[src/rtl/sine_lut_phase_scheduler.sv]
// -----------------------------------------------------------------------------
// sine_lut_phase_scheduler
//
// Shares one single-port sine half-wave LUT ROM between three phase channels
// (A, B, C) to build a three-phase modulating set for the PWM comparators.
// A clock divider produces the sample tick. On each tick the common phase
// index p is turned into three positions: A = p, B = p + OFFSET_B and
// C = p + OFFSET_C, with B and C wrapped into one period. Each position is
// folded onto the half-wave table, and the fold also decides the sign. The
// three table reads are issued back to back. The signed results are published
// together with a single-cycle out_valid strobe.
//
// Ports:
//   clk       system clock
//   rst_n     asynchronous active-low reset
//   en        run enable (gates the sample tick only; an in-flight read
//             sequence always completes)
//   rom_rd    LUT read strobe
//   rom_addr  LUT address (holds its last value while rom_rd = 0)
//   rom_data  LUT magnitude, valid the cycle after rom_rd
//   out_a/b/c signed two's-complement samples
//   out_valid one-cycle strobe; all three outputs update together
//   busy      high while a read sequence is in flight
// -----------------------------------------------------------------------------
module sine_lut_phase_scheduler #(
  parameter int CLK_DIV    = 12,
  parameter int HALF_DEPTH = 10000,
  parameter int ADDR_W     = 14,
  parameter int DATA_W     = 12,
  parameter int OFFSET_B   = 6667,
  parameter int OFFSET_C   = 13333
) (
  input  logic              clk,
  input  logic              rst_n,
  input  logic              en,
  output logic              rom_rd,
  output logic [ADDR_W-1:0] rom_addr,
  input  logic [DATA_W-1:0] rom_data,
  output logic [DATA_W-1:0] out_a,
  output logic [DATA_W-1:0] out_b,
  output logic [DATA_W-1:0] out_c,
  output logic              out_valid,
  output logic              busy
);

  localparam int PERIOD = 2 * HALF_DEPTH;
  localparam int POS_W  = $clog2(PERIOD);
  localparam int DIV_W  = $clog2(CLK_DIV);

  typedef enum logic [2:0] {
    S_IDLE,
    S_RD_A,
    S_RD_B,
    S_RD_C,
    S_CAP_C
  } state_e;

  // Table address and sign of one channel after half-wave folding.
  typedef struct packed {
    logic [ADDR_W-1:0] addr;
    logic              neg;
  } fold_t;

  // Position of a channel offset from p, wrapped into [0, PERIOD).
  // The sum is one bit wider so p + offset cannot overflow before the wrap.
  function automatic logic [POS_W-1:0] offset_pos(input logic [POS_W-1:0] p,
                                                  input int offset);
    logic [POS_W:0] sum;
    sum = {1'b0, p} + (POS_W+1)'(offset);
    if (sum >= (POS_W+1)'(PERIOD)) sum = sum - (POS_W+1)'(PERIOD);
    return sum[POS_W-1:0];
  endfunction

  // The second half period mirrors the first with the sign inverted.
  function automatic fold_t fold(input logic [POS_W-1:0] pos);
    fold_t f;
    if (pos < POS_W'(HALF_DEPTH)) begin
      f.addr = ADDR_W'(pos);
      f.neg  = 1'b0;
    end else begin
      f.addr = ADDR_W'(pos - POS_W'(HALF_DEPTH));
      f.neg  = 1'b1;
    end
    return f;
  endfunction

  function automatic logic [DATA_W-1:0] apply_sign(input logic [DATA_W-1:0] mag,
                                                   input logic neg);
    // The magnitude never exceeds 2^(DATA_W-1)-1, so the negation always fits.
    // Negating zero gives zero.
    return neg ? -mag : mag;
  endfunction

  // State registers and their next-state values
  state_e              state_q, state_d;
  logic [DIV_W-1:0]    div_q, div_d;
  logic [POS_W-1:0]    p_q, p_d;
  logic [ADDR_W-1:0]   addr_b_q, addr_b_d;
  logic [ADDR_W-1:0]   addr_c_q, addr_c_d;
  logic                neg_a_q, neg_a_d;
  logic                neg_b_q, neg_b_d;
  logic                neg_c_q, neg_c_d;
  logic [DATA_W-1:0]   data_a_q, data_a_d;
  logic [DATA_W-1:0]   data_b_q, data_b_d;
  logic                rom_rd_q, rom_rd_d;
  logic [ADDR_W-1:0]   rom_addr_q, rom_addr_d;
  logic [DATA_W-1:0]   out_a_q, out_a_d;
  logic [DATA_W-1:0]   out_b_q, out_b_d;
  logic [DATA_W-1:0]   out_c_q, out_c_d;
  logic                out_valid_q, out_valid_d;

  logic                tick;
  fold_t               fold_a, fold_b, fold_c;

  always_comb begin
    // NOTE: every signal driven here gets a value before any branch, so an
    // unhandled path holds the register through its _q copy instead of
    // inferring a latch.
    state_d     = state_q;
    p_d         = p_q;
    addr_b_d    = addr_b_q;
    addr_c_d    = addr_c_q;
    neg_a_d     = neg_a_q;
    neg_b_d     = neg_b_q;
    neg_c_d     = neg_c_q;
    data_a_d    = data_a_q;
    data_b_d    = data_b_q;
    rom_rd_d    = 1'b0;
    rom_addr_d  = rom_addr_q;
    out_a_d     = out_a_q;
    out_b_d     = out_b_q;
    out_c_d     = out_c_q;
    out_valid_d = 1'b0;

    fold_a = fold(p_q);
    fold_b = fold(offset_pos(p_q, OFFSET_B));
    fold_c = fold(offset_pos(p_q, OFFSET_C));

    // The divider is held at 0 while disabled, so re-enabling always gives a
    // full CLK_DIV interval before the next tick.
    tick = en && (div_q == DIV_W'(CLK_DIV - 1));
    if (!en || tick) div_d = '0;
    else             div_d = div_q + 1'b1;

    // rom_rd/rom_addr are registered, so each state sets them for the state
    // it is about to enter. Ticks outside IDLE are ignored.
    unique case (state_q)
      S_IDLE: begin
        if (tick) begin
          neg_a_d    = fold_a.neg;
          addr_b_d   = fold_b.addr;
          neg_b_d    = fold_b.neg;
          addr_c_d   = fold_c.addr;
          neg_c_d    = fold_c.neg;
          p_d        = (p_q == POS_W'(PERIOD - 1)) ? '0 : p_q + 1'b1;
          rom_rd_d   = 1'b1;
          rom_addr_d = fold_a.addr;
          state_d    = S_RD_A;
        end
      end
      S_RD_A: begin
        rom_rd_d   = 1'b1;
        rom_addr_d = addr_b_q;
        state_d    = S_RD_B;
      end
      S_RD_B: begin
        data_a_d   = rom_data;
        rom_rd_d   = 1'b1;
        rom_addr_d = addr_c_q;
        state_d    = S_RD_C;
      end
      S_RD_C: begin
        data_b_d = rom_data;
        state_d  = S_CAP_C;
      end
      S_CAP_C: begin
        out_a_d     = apply_sign(data_a_q, neg_a_q);
        out_b_d     = apply_sign(data_b_q, neg_b_q);
        out_c_d     = apply_sign(rom_data, neg_c_q);
        out_valid_d = 1'b1;
        state_d     = S_IDLE;
      end
      default: state_d = S_IDLE;
    endcase
  end

  // Reset is asynchronous, so a mid-sequence reset aborts the sequence at
  // once. No out_valid follows it.
  always_ff @(posedge clk or negedge rst_n) begin
    if (!rst_n) begin
      state_q     <= S_IDLE;
      div_q       <= '0;
      p_q         <= '0;
      addr_b_q    <= '0;
      addr_c_q    <= '0;
      neg_a_q     <= 1'b0;
      neg_b_q     <= 1'b0;
      neg_c_q     <= 1'b0;
      data_a_q    <= '0;
      data_b_q    <= '0;
      rom_rd_q    <= 1'b0;
      rom_addr_q  <= '0;
      out_a_q     <= '0;
      out_b_q     <= '0;
      out_c_q     <= '0;
      out_valid_q <= 1'b0;
    end else begin
      // NOTE: non-blocking assignments make every register sample its _d
      // value from before the edge, whatever order these lines are in.
      state_q     <= state_d;
      div_q       <= div_d;
      p_q         <= p_d;
      addr_b_q    <= addr_b_d;
      addr_c_q    <= addr_c_d;
      neg_a_q     <= neg_a_d;
      neg_b_q     <= neg_b_d;
      neg_c_q     <= neg_c_d;
      data_a_q    <= data_a_d;
      data_b_q    <= data_b_d;
      rom_rd_q    <= rom_rd_d;
      rom_addr_q  <= rom_addr_d;
      out_a_q     <= out_a_d;
      out_b_q     <= out_b_d;
      out_c_q     <= out_c_d;
      out_valid_q <= out_valid_d;
    end
  end

  assign rom_rd    = rom_rd_q;
  assign rom_addr  = rom_addr_q;
  assign out_a     = out_a_q;
  assign out_b     = out_b_q;
  assign out_c     = out_c_q;
  assign out_valid = out_valid_q;
  assign busy      = (state_q != S_IDLE);

endmodule

[config.mk]
export PLATFORM = asap7
export DESIGN_NAME = sine_lut_phase_scheduler
export DESIGN_NICKNAME = d
export VERILOG_FILES = /design/src/rtl/sine_lut_phase_scheduler.sv
export SDC_FILE = /design/constraint.sdc
export NUM_CORES = 1
export LEC_CHECK = 0
export ABC_AREA = 1
export BUFFER_PORTS_ARGS = -buffer_cell BUFx2_ASAP7_75t_R
export CAP_MARGIN = 20
export CORE_UTILIZATION = 66
export CORNER = TC
export CTS_CLUSTER_DIAMETER = 50
export DETAILED_ROUTE_END_ITERATION = 7
export GPL_TIMING_DRIVEN = 1
export PLACE_DENSITY = 0.87
export SYNTH_ARGS = -nofsm -noshare
export SYNTH_HDL_FRONTEND = slang
export SYNTH_SLANG_ARGS = --single-unit
[constraint.sdc]
# times in ps, capacitances in fF
create_clock -name clk -period 1020 [get_ports clk]
set_input_delay 102 -clock clk [delete_from_list [all_inputs] [get_ports clk]]
set_output_delay 102 -clock clk [all_outputs]
set_load 1 [all_outputs]
==> results by group, run 1 <==
Timing
  – Worst hold margin: 40.26 ps
  – Pins Over Slew Limit: 0
  – TNS Setup: 0 ps
  – RSZ-0062 raised after global routing: false
  – Setup ws final: 365.9 ps
  – Final Critical Period: 654.1 ps
  – Final period utilization: 64.12%
  – Worst Tran Pin Value: 232.8 ps
  – Endpoints failing setup: 0
  – Final hold violations: 0
  – Max_slew headroom: 27.26%
  – Clk_skew: 5.030 ps
  – Max Clock Freq: 1529 MHz

Cells and area
  – Layout Cells excl Fill: 1344
  – Most common cell after layout, fill and taps aside: INVx1
  – # fillers: 945
  – Final #Nets: 1242
  – Ant diodes: 0
  – Reg with most FFs: p_q
  – Commonest cells after routing, fill and taps aside: INVx1, NOR2x1, DFFASRHQNx1, TIEHIx1, AO21x1
  – Layout area overhead: 11.99%
  – Reg area: 47.76 um^2
  – Max FFs per register: 15
  – Multi-input gate area: 75.16 um^2
  – Utilization after layout: 75.42%
  – Share of cells above drive strength 1: 20.81%
  – Final Cell Area: 150.9 um^2

Power
  – Internal cell power: 410.9 uW
  – Pleak: 116.0 nW
  – Share of power burned in registers: 37.1%
  – Clock network fraction of total power: 23.9%
  – Psw: 229.8 uW
  – Net Sw Frac: 35.86%
  – Comb power frac: 39.0%
  – Final Power: 640.8 uW
  – Pwr/cell area: 4245 mW/mm^2
  – Peak supply drop: 1811 uV

Clocking
  – Hold_buf cts: 0
  – Htree depth: 4
  – CTS Buf Count: 17
  – CTS Sinks: 126
  – Root Driver: BUFx4
  – Worst-Skew Late Latency: 84 ps
  – CTS tree: done
  – Post-CTS Setup Bufs: 0
  – Clock-pin slew on the worst setup and hold paths: 16 ps
  – # resized after CTS: 0
  – Clock tree buffer depth: 2

Global route
  – Total grt overflow: 0
  – Global-route wire length before repair: 4112 um
  – Vias in the first global route: 8424
  – Largest net degree at the start of global routing: 67
  – GRT Total Usage: 11.83%

Placed design
  – Routability Congestion: 0.5887
  – DP Area: 145.0 um^2
  – Detailed Place HPWL: 1938 um
  – Cell count after placement: 1312
  – Pre-CTS setup slack: 371.3 ps
  – PortBufs: 67

Logic synthesis
  – Sequential share of the synthesized area: 35.44%
  – Post-synthesis compound-gate area fraction: 22.11%
  – Synth top area share: 35.44%
  – Top_reg_cell synth: DFFASRHQNx1
  – Mean Syn Cell Area: 0.1283 um^2
  – Post-Syn Instances: 1051
  – Synth area leaders: DFFASRHQNx1, NOR2x1, XOR2x2
  – Synth async-reset ratio: 100.0%
  – Main combinational cell family by area after synthesis: simple AND/OR/NAND/NOR gates
  – Synthesized-area fraction occupied by adder cells: 0%
  – Synth Warn #: 1
  – Simple-gate portion of the synthesized area: 24.12%
  – Synth cell types: 39
  – Xor-xnor portion of the synthesized cell area: 9.529%
  – Mapped Area: 134.8 um^2
  – Yosys top cell by area: DFFASRHQNx1
  – Synthesis-stage register bit count: 126

Detailed routing
  – Total Wirelength: 2529 um
  – Antenna-violating nets left: 0
  – First DRT Iteration DRCs: 195
  – Residual DRC: 0
  – Avg WL per Cell: 1.882 um
  – Drt via density: 6.891
  – Pre-antenna DRT Iters: 4
  – Via count: 9262

Run
  – Maxcap violations: 0

Status
  – Run status: complete, no violations

Floorplanning
  – Initial Util: 67.34%
  – Die area: 265.4 um^2
  – Die Span Y: 16.29 um
  – # IOs: 68
  – Row cnt: 52
  – Core area: 200.2 um^2
  – Die width: 16.29 um

Worst setup path
  – Worst Path Required: 1083 ps
  – CP max stage delay: 108 ps
  – Crit path max fanout: 12
  – Worst path arrival time: 717 ps
  – CP Class: register to register
  – Worst path cell trace: NOR2x1, NAND2x2, NOR2x1, AOI21x1, NAND2x2, AO21x1, INVx4, AOI21x1, BUFx6f, NAND2x1, XNOR2x2, NOR2x1, INVx1, OAI21x1, NAND2x2, AND2x2, OAI21x1, NAND2x1
  – Highest-delay cell along the critical path: DFFASRHQNx1
  – Crit path launch type: register
  – Setup crit end kind: register

Worst hold path
  – Hold Crit Class: primary input to async pin
-- cell usage after synthesis (6+ instances only) --
library cell	instances
AO221x1	7
OR3x1	7
DFFASRHQNx1	126
XOR2x2	67
INVx2	6
BUFx6f	6
AND2x2	24
OA21x2	18
AOI21x1	57
AO21x1	114
NAND2x1	83
XNOR2x2	12
AND3x1	23
OA22x2	7
INVx1	171
BUFx3	6
NOR2x1	161
OAI21x1	56
NOR3x1	11
NAND2x2	6
NAND3x1	14
BUFx2	24
-- final cells by class --
type	instances	area share [%]
Sequential cell	126	31.64
Clock inverter	14	1.545
Clock buffer	18	2.366
Timing Repair Buffer	73	3.632
Multi-Input combinational cell	703	49.79
Tap cell	104	2.009
Inverter	180	5.361
Tie cell	126	3.651
-- per-layer routing --
metal / wire [um] / global-route usage, % / part of all wire [%] / vias to the layer above
M1: - / - / - / 3572
M2: 844 / 26.88 / 33 / 5049
M3: 1339 / 25.63 / 53 / 599
M4: 301 / 2.693 / 12 / 42
M5: 43 / 2.194 / 1.7 / 0
M6: 0 / 0 / 0 / 0
M7: 0 / 0 / 0 / -
-- critical path: cells and delay by family, from the launching register on --
family,cells,cell delay (ps)
xor gates and xnor gates,1,35
AOI/OAI and AO/OA,5,160
DFF,1,108
buffers and inverters,3,70
and+or+nand+nor,9,252
-- power groups by stage --
stage                     clock [mW]  sequential, mW  combinational [mW]
after floorplan                    0           0.233               0.200
after global placement             0           0.240               0.246
after detailed placement           0           0.241               0.249
after CTS                      0.154           0.238               0.250
after global routing           0.158           0.241               0.263
final                          0.153           0.238               0.250
-- path summary, 6_finish.rpt --
check / endpoint / slack [ps] / from / depth (start not counted)
min in group clk: div_q[2]$_DFF_PN0_ / 42 / en / 2
worst max register to register: addr_b_q[9]$_DFFE_PN0P_ / 366 / p_q[4]$_DFFE_PN0P_ / 18
max in group asynchronous: out_b[2]$_DFFE_PN0P_ / 784 / rst_n / 2
worst min register to register: out_a[7]$_DFFE_PN0P_ / 58 / out_a[7]$_DFFE_PN0P_ / 1
worst min-delay path: p_q[10]$_DFFE_PN0P_ / 40 / rst_n / 1
worst max-delay path: addr_b_q[9]$_DFFE_PN0P_ / 366 / p_q[4]$_DFFE_PN0P_ / 18
-- cells by family (layout without fill, tap and decap cells) --
family	after synthesis	count (layout)
compound gates	280	280
flops	126	126
xor+xnor	80	80
buf+inv	221	285
simple gates	343	343
other cells	1	126
(Power assumes the default switching activity.)
==> inputs of run 2 (changes only) <==
Settings changed: CORE_UTILIZATION 66 to 62, PLACE_DENSITY 0.87 to 0.82.
Clock period 1020 ps to 670 ps, I/O delays scaled along.
==> results by group, run 2 (same netlist as run 1, synthesis figures left out) <==
Timing
  – Max_slew headroom: 34.48%
  – Final hold violations: 0
  – Clk_skew: 7.599 ps
  – Final Critical Period: 627.7 ps
  – Pins Over Slew Limit: 0
  – Final period utilization: 93.68%
  – Max Clock Freq: 1593 MHz
  – TNS Setup: 0 ps
  – Worst Tran Pin Value: 209.7 ps
  – Setup ws final: 42.32 ps
  – RSZ-0062 raised after global routing: false
  – Endpoints failing setup: 0

Floorplanning
  – Row cnt: 54
  – Die Span Y: 16.74 um
  – # IOs: 68
  – Die width: 16.74 um
  – Core area: 214.2 um^2
  – Die area: 280.4 um^2
  – Initial Util: 62.94%

Detailed routing
  – Total Wirelength: 2581 um
  – Drt via density: 6.786
  – First DRT Iteration DRCs: 186
  – Pre-antenna DRT Iters: 4
  – Antenna-violating nets left: 0
  – Residual DRC: 0
  – Routed length on M2: 889 um
  – Avg WL per Cell: 1.901 um
  – Wire length on M4: 251 um
  – M3 wire length: 1400 um
  – Via count: 9215

Worst setup path
  – Crit path max fanout: 14
  – CP Class: register to register
  – Crit path launch type: register
  – Worst Path Required: 734 ps
  – Worst path arrival time: 692 ps
  – Setup crit end kind: register

Worst hold path
  – Hold Crit Class: primary input to register

Cells and area
  – Ant diodes: 0
  – Reg with most FFs: p_q
  – Utilization after layout: 70.79%
  – # fillers: 1115
  – Final #Nets: 1252
  – Layout Cells excl Fill: 1358
  – Commonest cells after routing, fill and taps aside: INVx1, NOR2x1, DFFASRHQNx1, TIEHIx1, AO21x1
  – Layout area overhead: 12.47%
  – Most common cell after layout, fill and taps aside: INVx1
  – Share of cells above drive strength 1: 21.44%
  – Max FFs per register: 15

Global route
  – GRT Total Usage: 11.35%
  – M3 Usage GRT: 25.17%
  – M4 usage: 2.350%
  – Largest net degree at the start of global routing: 127
  – M2 Use GR: 25.34%
  – Global-route wire length before repair: 4153 um
  – Vias in the first global route: 8318
  – Total grt overflow: 0
  – GR peak layer: M2

Clocking
  – Clock-pin slew on the worst setup and hold paths: 16 ps
  – Root Driver: BUFx4
  – CTS Buf Count: 17
  – CTS Sinks: 126
  – Clock tree buffer depth: 2
  – CTS tree: done
  – Htree depth: 4
  – Worst-Skew Late Latency: 88 ps

Power
  – Internal cell power: 626.1 uW
  – Net Sw Frac: 35.79%
  – Pleak: 118.3 nW
  – Share of power burned in registers: 37.2%
  – Clock network fraction of total power: 23.5%
  – Peak supply drop: 2549 uV
  – Comb power frac: 39.4%
  – Psw: 349.1 uW
  – Pwr/cell area: 6433 mW/mm^2
  – Final Power: 975.3 uW

Placed design
  – Cell count after placement: 1324
  – Pre-CTS setup slack: 51.93 ps
  – Detailed Place HPWL: 1988 um
  – PortBufs: 67
  – Routability Congestion: 0.5782

Status
  – Run status: complete, no violations

Run
  – Maxcap violations: 0
run 2: worst max-delay path, cell delays in order (launching register included):
cell	delay [ps]
DFFASRHQNx1	83
AOI21x1	46
NOR2x2	35
INVx4	16
AOI21x1	34
NAND2x2	25
AO21x1	49
INVx4	16
AOI21x1	69
NAND2x1	30
XNOR2x2	44
NOR2x1	18
INVx1	17
OAI21x1	28
NAND2x2	32
AND2x2	28
OAI21x1	10
NAND2x1	15
run 2: routing by layer:
metal / share of wire, % / vias up
M1: - / 3591
M6: 0 / 0
M7: 0 / -
M5: 1.5 / 0
M4: 9.7 / 41
M3: 54 / 535
M2: 34 / 5048
run 2: what timing repair did:
| item | in CTS | in global routing |
|---|---|---|
| hold endpoints to repair | 0 | 4 |
| hold buffers | 0 | 1 |
| setup buffers | 0 | 0 |
| resized for setup | 0 | 0 |
run 2: final cells by class:
cell class / count / area [um^2] / area share (%)
clock inverter: 13 / 1.531 / 1.010
sequential: 126 / 47.76 / 31.51
clock buffer: 19 / 3.645 / 2.404
inverter: 180 / 8.092 / 5.338
multi-input combinational: 703 / 75.16 / 49.58
timing repair buffer: 83 / 6.751 / 4.453
tie: 126 / 5.511 / 3.635
tap: 108 / 3.149 / 2.077
run 2: metrics by stage:
step,hold slack (ps),area (um^2)
global route,1.158,151.6
finish,2.400,151.6
detailed placement,58.73,145.9
floorplan,45.84,140.3
CTS,2.475,151.1
global placement,58.14,145.9
run 2: power groups by stage:
stage	Combinational [mW]	Sequential (mW)	Clock, mW
2_1_floorplan	0.304	0.355	0
3_3_place_gp	0.378	0.365	0
3_5_place_dp	0.383	0.367	0
4_1_cts	0.384	0.362	0.230
5_1_grt	0.405	0.367	0.238
6_report	0.384	0.362	0.229
run 2: worst paths after layout:
| kind | startpoint | endpoint | slack [ps] | depth (start not counted) |
|---|---|---|---|---|
| hold reg to reg | out_b[8]$_DFFE_PN0P_ | out_b[8]$_DFFE_PN0P_ | 58 | 1 |
| setup reg to reg | p_q[0]$_DFFE_PN0P_ | addr_b_q[9]$_DFFE_PN0P_ | 42 | 17 |
| hold / removal | en | div_q[1]$_DFF_PN0_ | 2 | 2 |
| max in group asynchronous | rst_n | p_q[13]$_DFFE_PN0P_ | 526 | 4 |
| min in group asynchronous | rst_n | addr_b_q[11]$_DFFE_PN0P_ | 10 | 3 |
| setup / recovery | p_q[0]$_DFFE_PN0P_ | addr_b_q[9]$_DFFE_PN0P_ | 42 | 17 |
==> inputs of run 3 (changes only) <==
Settings changed: CELL_PAD_IN_SITES_DETAIL_PLACEMENT set to 0, CELL_PAD_IN_SITES_GLOBAL_PLACEMENT set to 1, CORE_UTILIZATION 62 to 49, PLACE_DENSITY 0.82 to 0.81.
==> results by group, run 3 (same netlist as run 1, synthesis figures left out) <==
Status
  – Run status: complete, no violations

Clocking
  – Hold_buf cts: 0
  – Clock-pin slew on the worst setup and hold paths: 16 ps
  – CTS Buf Count: 17
  – CTS Sinks: 126
  – Post-CTS Setup Bufs: 0
  – Clock tree buffer depth: 2
  – Htree depth: 4
  – Worst-Skew Late Latency: 85 ps
  – Root Driver: BUFx4
  – # resized after CTS: 0
  – CTS tree: done

Power
  – Peak supply drop: 3328 uV
  – Psw: 344.9 uW
  – Final Power: 969.8 uW
  – Share of power burned in registers: 37.3%
  – Pleak: 118.1 nW
  – Clock network fraction of total power: 23.6%
  – Comb power frac: 39.1%
  – Internal cell power: 624.8 uW
  – Pwr/cell area: 6381 mW/mm^2
  – Net Sw Frac: 35.57%

Timing
  – Endpoints failing setup: 0
  – RSZ-0062 raised after global routing: false
  – Clk_skew: 6.832 ps
  – TNS Setup: 0 ps
  – Pins Over Slew Limit: 0
  – Final period utilization: 91.53%
  – Final Critical Period: 613.3 ps
  – Max Clock Freq: 1631 MHz
  – Worst Tran Pin Value: 257.6 ps
  – Max_slew headroom: 19.52%
  – Final hold violations: 0

Worst setup path
  – CP Class: register to register
  – RR Endpoint: addr_b_q[9]$_DFFE_PN0P_
  – Reg-to-Reg Start: p_q[0]$_DFFE_PN0P_
  – Crit path launch type: register
  – Reg2reg path depth: 17
  – Crit path max fanout: 14
  – Worst Path Required: 733 ps
  – R2r setup slk: 57 ps
  – Setup crit end kind: register
  – Worst path arrival time: 676 ps

Floorplanning
  – Core area: 272.2 um^2
  – Die width: 18.59 um
  – # IOs: 68
  – Die area: 345.4 um^2
  – Initial Util: 49.53%
  – Row cnt: 61
  – Die Span Y: 18.59 um

Global route
  – Largest net degree at the start of global routing: 127
  – GRT Total Usage: 9.429%
  – Global-route wire length before repair: 4198 um
  – Total grt overflow: 0
  – Vias in the first global route: 8240

Detailed routing
  – Drt via density: 6.606
  – Residual DRC: 0
  – Total Wirelength: 2646 um
  – Pre-antenna DRT Iters: 4
  – Avg WL per Cell: 1.926 um
  – First DRT Iteration DRCs: 184
  – Via count: 9076
  – Antenna-violating nets left: 0

Cells and area
  – Reg with most FFs: p_q
  – Final #Nets: 1255
  – Multi-input gate area: 75.16 um^2
  – Layout area overhead: 12.75%
  – Final Cell Area: 152.0 um^2
  – Commonest cells after routing, fill and taps aside: INVx1, NOR2x1, DFFASRHQNx1, TIEHIx1, AO21x1
  – Max FFs per register: 15
  – # fillers: 1528
  – Share of cells above drive strength 1: 21.57%
  – Reg area: 47.76 um^2
  – Ant diodes: 0
  – Most common cell after layout, fill and taps aside: INVx1

Placed design
  – DP Area: 146.6 um^2
  – PortBufs: 67
  – Detailed Place HPWL: 2025 um
  – Routability Congestion: 0.5524

Worst hold path
  – Hold_sp: rom_data[11]
  – Worst Hold Path EP: data_b_q[11]$_DFFE_PN0P_
  – Hold Crit Depth: 2
  – Hold Crit Class: primary input to register

Run
  – Maxcap violations: 0
run 3: cell count changes in the layout (fill, tap and decap cells not counted), moves of 2 or more:
cell | before | now
BUFx3 | 13 | 18
CKINVDCx5p33 | 0 | 2
INVx4 | 8 | 5
INVx5 | 2 | 4
run 3: through the flow:
step	cells	setup WS, ps	util [%]	hold slack, ps
after detailed placement	1342	59.96	53.87	58.49
after floorplan	1176	141.6	-	45.84
final	1374	56.75	55.84	8.167
after global placement	1342	65.69	53.87	58.10
after CTS	1373	58.85	55.82	0.08671
after global routing	1374	31.88	55.84	3.807
run 3: how the worst max path moves through the flow:
stage | from | end | slack, ps | cells past startpoint
floorplan | p_q[1]$_DFFE_PN0P_ | addr_b_q[9]$_DFFE_PN0P_ | 142 | 18
global placement | p_q[7]$_DFFE_PN0P_ | addr_b_q[9]$_DFFE_PN0P_ | 66 | 17
detailed placement | p_q[0]$_DFFE_PN0P_ | addr_b_q[9]$_DFFE_PN0P_ | 60 | 17
CTS | p_q[7]$_DFFE_PN0P_ | addr_b_q[9]$_DFFE_PN0P_ | 59 | 17
global route | p_q[7]$_DFFE_PN0P_ | addr_b_q[9]$_DFFE_PN0P_ | 32 | 17
finish | p_q[0]$_DFFE_PN0P_ | addr_b_q[9]$_DFFE_PN0P_ | 57 | 17
run 3: metal layers:
| metal | wire length [um] | up-vias | GRT usage (%) |
|---|---|---|---|
| M1 | - | 3596 | - |
| M2 | 1043 | 5060 | 22.13 |
| M3 | 1366 | 376 | 20.05 |
| M4 | 199 | 44 | 1.910 |
| M5 | 37 | 0 | 1.774 |
| M6 | 0 | 0 | 0 |
| M7 | 0 | - | 0 |
run 3: power by group through the flow:
stage                     clock [mW]  sequential, mW  combinational (mW)
final                          0.229           0.361               0.379
after global routing           0.240           0.367               0.402
after CTS                      0.231           0.362               0.383
after detailed placement           0           0.366               0.381
after global placement             0           0.366               0.379
after floorplan                    0           0.355               0.304
run 3: worst max-delay path, stage by stage (launching register included):
cell and delay (ps):
DFFASRHQNx1 83, AOI21x1 48, NOR2x2 37, INVx4 17
AOI21x1 22, NAND2x2 18, AO21x1 48, INVx4 16
AOI21x1 73, NAND2x1 29, XNOR2x2 43, NOR2x1 18
INVx1 16, OAI21x1 27, NAND2x2 32, AND2x2 28
OAI21x1 10, NAND2x1 16
run 3: area by class of cell:
cell class,instances,share of cell area [%]
inverters,180,5.324
tie cells,126,3.626
well taps,122,2.341
clock inverters,13,1.132
clock buffers,18,2.350
repair buffers,86,4.346
multi-input cells,703,49.45
flip-flops and latches,126,31.43
